## config.mk

```make
export PLATFORM = asap7
export DESIGN_NAME = shift_add_multiplier_flat
export DESIGN_NICKNAME = d
export VERILOG_FILES = /design/src/rtl/shift_add_multiplier_if.sv /design/src/rtl/shift_add_multiplier.sv /design/src/flat_wrapper.sv
export SDC_FILE = /design/constraint.sdc
export NUM_CORES = 1
export LEC_CHECK = 0
export ABC_AREA = 1
export CORE_AREA = 1 1 14.2 14.4
export CORNER = TC
export CTS_CLUSTER_SIZE = 24
export DETAILED_ROUTE_END_ITERATION = 8
export DIE_AREA = 0 0 15.2 15.4
export DONT_BUFFER_PORTS = 1
export HOLD_SLACK_MARGIN = 6.0
export PLACE_DENSITY_LB_ADDON = 0.08
export RECOVER_POWER = 25
export SKIP_CTS_REPAIR_TIMING = 1
export SYNTH_ARGS = -nofsm -noshare
export SYNTH_HDL_FRONTEND = slang
export SYNTH_SLANG_ARGS = --single-unit
export TNS_END_PERCENT = 100
```

## constraint.sdc

```tcl
# times in ps, capacitances in fF
create_clock -name i_clk -period 841 [get_ports i_clk]
set_clock_uncertainty 20 [all_clocks]
set_input_delay 168.2 -clock i_clk [delete_from_list [all_inputs] [get_ports i_clk]]
set_output_delay 168.2 -clock i_clk [all_outputs]
set_load 1 [all_outputs]
```

## src/rtl/shift_add_multiplier_if.sv

```systemverilog
// Request/result bundle for shift_add_multiplier. SIGNED_MUL_EN adds the i_signed request qualifier.
interface shift_add_multiplier_if #(
  parameter int WIDTH = 32
);
  // Handshake: i_start is sampled on a rising edge while the block is idle or
  // in its one-cycle done state. i_a/i_b (and i_signed) are captured only on
  // that accepting edge. o_busy is high for the WIDTH iteration cycles, and
  // o_done pulses for one cycle with o_product valid. o_product holds until the
  // next accepted i_start.
  logic                 i_start;
  logic [WIDTH-1:0]     i_a;
  logic [WIDTH-1:0]     i_b;
`ifdef SIGNED_MUL_EN
  logic                 i_signed;
`endif
  logic                 o_busy;
  logic                 o_done;
  logic [2*WIDTH-1:0]   o_product;

  modport master (
`ifdef SIGNED_MUL_EN
    output i_signed,
`endif
    output i_start, i_a, i_b,
    input  o_busy, o_done, o_product
  );

  modport slave (
`ifdef SIGNED_MUL_EN
    input  i_signed,
`endif
    input  i_start, i_a, i_b,
    output o_busy, o_done, o_product
  );
endinterface

```

## src/rtl/shift_add_multiplier.sv

```systemverilog
// Sequential shift-and-add multiplier: WIDTH x WIDTH -> 2*WIDTH in WIDTH iteration cycles.
// Define SIGNED_MUL_EN for two's-complement operation selected per request by i_signed.
module shift_add_multiplier #(
  parameter int WIDTH = 32
) (
  input  logic                   i_clk,
  input  logic                   i_rst_n,
  shift_add_multiplier_if.slave  bus,
  output logic [1:0]             o_dbg_state
);

  localparam int CW = $clog2(WIDTH + 1);

  typedef enum logic [1:0] {
    S_IDLE = 2'd0,
    S_RUN  = 2'd1,
    S_DONE = 2'd2
  } state_t;

  state_t               r_state;
  state_t               w_next_state;
  logic [WIDTH-1:0]     r_mcand;
  logic [2*WIDTH-1:0]   r_prod;
  logic                 r_carry;
  logic [CW-1:0]        r_count;
  logic                 r_neg;

  logic                 w_accept;
  logic                 w_last;
  logic [WIDTH-1:0]     w_a_mag;
  logic [WIDTH-1:0]     w_b_mag;
  logic                 w_neg_in;
  logic [WIDTH:0]       w_sum;
  logic [2*WIDTH-1:0]   w_shifted;

  // Operands enter the datapath as magnitudes; the sign is reapplied on the last iteration.
  always_comb begin
    w_a_mag  = bus.i_a;
    w_b_mag  = bus.i_b;
    w_neg_in = 1'b0;
`ifdef SIGNED_MUL_EN
    if (bus.i_signed) begin
      if (bus.i_a[WIDTH-1]) w_a_mag = -bus.i_a;
      if (bus.i_b[WIDTH-1]) w_b_mag = -bus.i_b;
      w_neg_in = bus.i_a[WIDTH-1] ^ bus.i_b[WIDTH-1];
    end
`endif
  end

  // One iteration: conditional add into the high half, then shift {carry, product} right.
  always_comb begin
    w_sum     = {r_carry, r_prod[2*WIDTH-1:WIDTH]} + {1'b0, (r_prod[0] ? r_mcand : '0)};
    w_shifted = {w_sum, r_prod[WIDTH-1:1]};
    w_last    = (r_count == CW'(1));
  end

  always_comb begin
    w_next_state = r_state;
    w_accept     = 1'b0;
    case (r_state)
      S_IDLE: begin
        if (bus.i_start) begin
          w_accept     = 1'b1;
          w_next_state = S_RUN;
        end
      end
      S_RUN: begin
        if (w_last) w_next_state = S_DONE;
      end
      S_DONE: begin
        if (bus.i_start) begin
          w_accept     = 1'b1;
          w_next_state = S_RUN;
        end else begin
          w_next_state = S_IDLE;
        end
      end
      default: w_next_state = S_IDLE;
    endcase
  end

  always_ff @(posedge i_clk or negedge i_rst_n) begin
    if (!i_rst_n) r_state <= S_IDLE;
    else          r_state <= w_next_state;
  end

  always_ff @(posedge i_clk or negedge i_rst_n) begin
    if (!i_rst_n) begin
      r_mcand <= '0;
      r_prod  <= '0;
      r_carry <= 1'b0;
      r_count <= '0;
      r_neg   <= 1'b0;
    end else if (w_accept) begin
      r_mcand <= w_a_mag;
      r_prod  <= {{WIDTH{1'b0}}, w_b_mag};
      r_carry <= 1'b0;
      r_count <= CW'(WIDTH);
      r_neg   <= w_neg_in;
    end else if (r_state == S_RUN) begin
      r_carry <= 1'b0;
      r_count <= r_count - CW'(1);
      r_prod  <= (w_last && r_neg) ? -w_shifted : w_shifted;
    end
  end

  assign bus.o_busy    = (r_state == S_RUN);
  assign bus.o_done    = (r_state == S_DONE);
  assign bus.o_product = r_prod;
  assign o_dbg_state   = r_state;

endmodule

```

## src/flat_wrapper.sv

```systemverilog
// flat-port wrapper written by rule: the top's interface ports become plain ports
module shift_add_multiplier_flat 
#(
  parameter int WIDTH = 32
)
  (i_clk, i_rst_n, o_dbg_state, bus_i_start, bus_i_a, bus_i_b, bus_o_busy, bus_o_done, bus_o_product);
  shift_add_multiplier_if #(.WIDTH(WIDTH)) bus_i ();
  input  logic i_clk;
  input  logic i_rst_n;
  output logic [1:0] o_dbg_state;
  input wire logic [$bits(bus_i.i_start)-1:0] bus_i_start;
  input wire logic [$bits(bus_i.i_a)-1:0] bus_i_a;
  input wire logic [$bits(bus_i.i_b)-1:0] bus_i_b;
  output wire logic [$bits(bus_i.o_busy)-1:0] bus_o_busy;
  output wire logic [$bits(bus_i.o_done)-1:0] bus_o_done;
  output wire logic [$bits(bus_i.o_product)-1:0] bus_o_product;
  assign bus_i.i_start = bus_i_start;
  assign bus_i.i_a = bus_i_a;
  assign bus_i.i_b = bus_i_b;
  assign bus_o_busy = bus_i.o_busy;
  assign bus_o_done = bus_i.o_done;
  assign bus_o_product = bus_i.o_product;
  shift_add_multiplier #(.WIDTH(WIDTH)) u_core (.i_clk(i_clk), .i_rst_n(i_rst_n), .bus(bus_i), .o_dbg_state(o_dbg_state));
endmodule
```

==> impl_summary.txt <==
----------------------------------------------------
[Flow run]
  Maxcap violations ... 0

[Layout]
  Proportion of layout cells with a drive suffix above 1 ... 13.6%
  Growth of design area from synthesis to finish ... 6.22%
  Fin nets ... 1060
  Number of antenna cells inserted ... 0
  Non-Filler Cell Area, Final ... 125 µm²
  Commonest non-fill, non-tap cells in the layout ... INVx1 (128), NOR2x1 (125), DFFASRHQNx1 (104), TIEHIx1 (104), NAND2x1 (101)
  Post-layout instance count excluding filler cells ... 1095
  Most common cell after layout, fill and taps aside ... INVx1
  Final Util ... 71.8%

[Placed design]
  Placed instance area ... 122 µm²
  Post-detail-place hpwl ... 1.78 mm
  DP Cell Count ... 1079
  Placement-stage worst setup slack ... 372 ps
  Number of port buffers ... 0
  Final GP Congestion ... 0.585

[Synthesis]
  Count of state elements after synthesis ... 104
  Most used flip-flop cell after synthesis ... DFFASRHQNx1
  Ys async rst share ... 100%
  Portion of the post-synthesis area used by sequential elements ... 33.6%
  Yosys warning total ... 1
  Post-synthesis instance area ... 117 µm²
  Unique masters post-synth ... 30
  Mapped Cells ... 902
  Synthesized area divided by synthesized cell count ... 0.130 µm²

[GRT]
  Total track usage ... 12.0%
  Global-route wire length before repair ... 3.61 mm
  Sum of overflow across all layers after global routing ... 0
  Via count of the first global-routing pass ... 7247
  Largest net degree at the start of global routing ... 105

[Setup path]
  Critical Path Start Type ... register
  Type of the worst setup path ... reg -> out
  Req. time, crit path ... 653 ps
  R2R depth ... 10
  Crit path capture type ... output pin
  Dominant delay contributor by cell family on the critical path ... flip-flops
  Worst reg2reg path startpoint ... u_core.bus.o_product[0]
  Logic depth of the worst path, buffers included ... 2
  Cell breakdown of the critical path ... NOR2x1 -> BUFx3
  Maximum net fanout on the critical path ... 19
  Critical Path Slowest Stage Cell ... DFFASRHQNx1
  Reg-to-reg setup timing slack ... 388 ps
  End of the worst register-to-register path ... u_core.bus.o_product[50]
  Worst setup path startpoint ... u_core.o_dbg_state[0]
  Worst Setup EP ... bus_o_busy
  Worst Path Arrival ... 298 ps
  Buffer and inverter count on the worst path ... 1
  Biggest cell delay along the critical path ... 86 ps

[CTS]
  Root buf cell ... BUFx4
  Clock-pin slew reported for the worst setup and hold paths after clock tree synthesis ... 35 ps
  Cts bufs inserted ... 9
  Clock sink count ... 104
  TritonCTS clock tree ... done
  Buffer depth of the longest clock path ... 2
  CTS HTree Levels ... 3
  Clock latency at the later pin of the worst-skew pair ... 70 ps

[Timing]
  Slew of the pin with the lowest slew margin ... 190 ps
  Minimum clock period ... 486 ps
  Number of endpoints with negative hold slack in the final report ... 0
  Timing-limited maximum frequency ... 2.06 GHz
  Max-slew headroom at the worst pin ... 40.7%
  Min setup slack post-route ... 355 ps
  Final Hold Slack ... 35.1 ps
  Final count of negative-setup-slack endpoints ... 0
  Max-slew violation total from the final report ... 0
  Fin crit share ... 57.8%
  Fin Setup TNS ... 0 ps
  RSZ-0062 raised after global routing ... no

[Routing]
  Final routed DRC violation total ... 0
  Sum of M4 wire segment lengths after detailed routing ... 328 µm
  Remaining antenna violation count after routing ... 0
  Routed via count ... 7999
  Drt via density ... 7.31
  Total Wirelength ... 2.28 mm
  Routed length on M3 ... 1.06 mm
  Drt initial violations ... 201
  Wire length on M2 ... 784 µm
  WL/cell ... 2.08 µm
  Top layer reached by signal wires ... M5
  Number of optimization iterations in the first detailed-route pass ... 4

[Pwr]
  Int Power ... 0.561 mW
  Sequential fraction of design power ... 27.7%
  Design Power ... 1.12 mW
  P per Cell Area ... 9010 mW/mm²
  Switching power summed over all nets ... 0.563 mW
  Fraction of power spent switching nets ... 50.1%
  Largest voltage drop on the vdd net ... 2.99 mV
  Fraction of power consumed by the clock network ... 7.6%
  Leakage ... 79.2 nW
  Combinational share of power ... 64.6%

[Floorplanning]
  Die boundary width ... 15.2 µm
  Effective utilization at floorplan ... 67.6%
  Number of top-level pins ... 135
  Area of the core ... 174 µm²
  Die footprint ... 234 µm²
  Number of placement rows ... 49
  Vertical extent of the die ... 15.4 µm

[Min path]
  Hold/Removal Path Class ... reg -> reg

[Outcome]
  Status ... finished clean

----------------------------------------------------
cell type report:
| class | count | area [µm²] |
|---|---|---|
| clock buffers | 9 | 0.919 |
| clock inverters | 7 | 1.62 |
| fillers | 998 | 48.9 |
| inverters | 131 | 5.79 |
| multi-input cells | 635 | 69.0 |
| flip-flops and latches | 104 | 39.4 |
| well taps | 98 | 2.86 |
| tie cells | 104 | 4.55 |
| repair buffers | 7 | 0.612 |
Yosys cell counts, types with 4 or more instances:
library cell / n / area share (%)
NOR3x1: 6 / 0.82
NOR2x1: 125 / 9.3
OAI22x1: 8 / 0.99
DFFASRHQNx1: 104 / 34
AND3x1: 36 / 2.7
AO32x1: 9 / 0.89
NAND2x1: 101 / 7.5
AO21x1: 45 / 3.4
OAI21x1: 85 / 8.4
AOI21x1: 74 / 7.4
INVx1: 128 / 4.8
NOR2x2: 28 / 3.5
BUFx12f: 4 / 0.89
OR3x1: 4 / 0.30
XOR2x2: 46 / 6.3
NAND2x2: 7 / 0.87
AO221x1: 30 / 3.7
AND2x2: 23 / 1.7
BUFx2: 24 / 1.5
power by group through the flow:
stage | sequential [mW] | combinational (mW) | clock [mW]
final | 0.312 | 0.727 | 0.0857
after global routing | 0.316 | 0.762 | 0.0909
after CTS | 0.312 | 0.728 | 0.0866
after detailed placement | 0.317 | 0.726 | 0
after global placement | 0.316 | 0.720 | 0
after floorplan | 0.309 | 0.682 | 0
per-layer routing:
layer  vias up  global-route usage (%)
M6           0                       0
M1        3012                       -
M4         115                    4.09
M5           0                    3.66
M3         597                    22.8
M7           -                       0
M2        4275                    28.6
flip-flops by register name (all words and copies together) (netlist names):
register,flops
u_core.bus.o_product,64
u_core.r_count,6
u_core.o_dbg_state,2
u_core.r_mcand,32
worst min-delay path by stage:
stage / start / endpoint / cells past startpoint
2_1_floorplan: u_core.bus.o_product[32] / u_core.bus.o_product[32] / 1
3_3_place_gp: u_core.bus.o_product[32] / u_core.bus.o_product[32] / 1
3_5_place_dp: u_core.bus.o_product[32] / u_core.bus.o_product[32] / 1
4_1_cts: u_core.bus.o_product[32] / u_core.bus.o_product[32] / 1
5_1_grt: u_core.bus.o_product[32] / u_core.bus.o_product[32] / 1
6_report: u_core.bus.o_product[32] / u_core.bus.o_product[32] / 1
cells by family after synthesis:
kind of cell	Yosys count	synth area share [%]
AND/OR/NAND/NOR	334	27.1
buffers and inverters	162	7.66
other	1	0.0372
adder cells (fa/ha/maj)	1	0.174
flip-flops	104	33.6
XOR/XNOR	46	6.28
AO/OA/AOI/OAI	254	25.2
(Power assumes the default switching activity.)
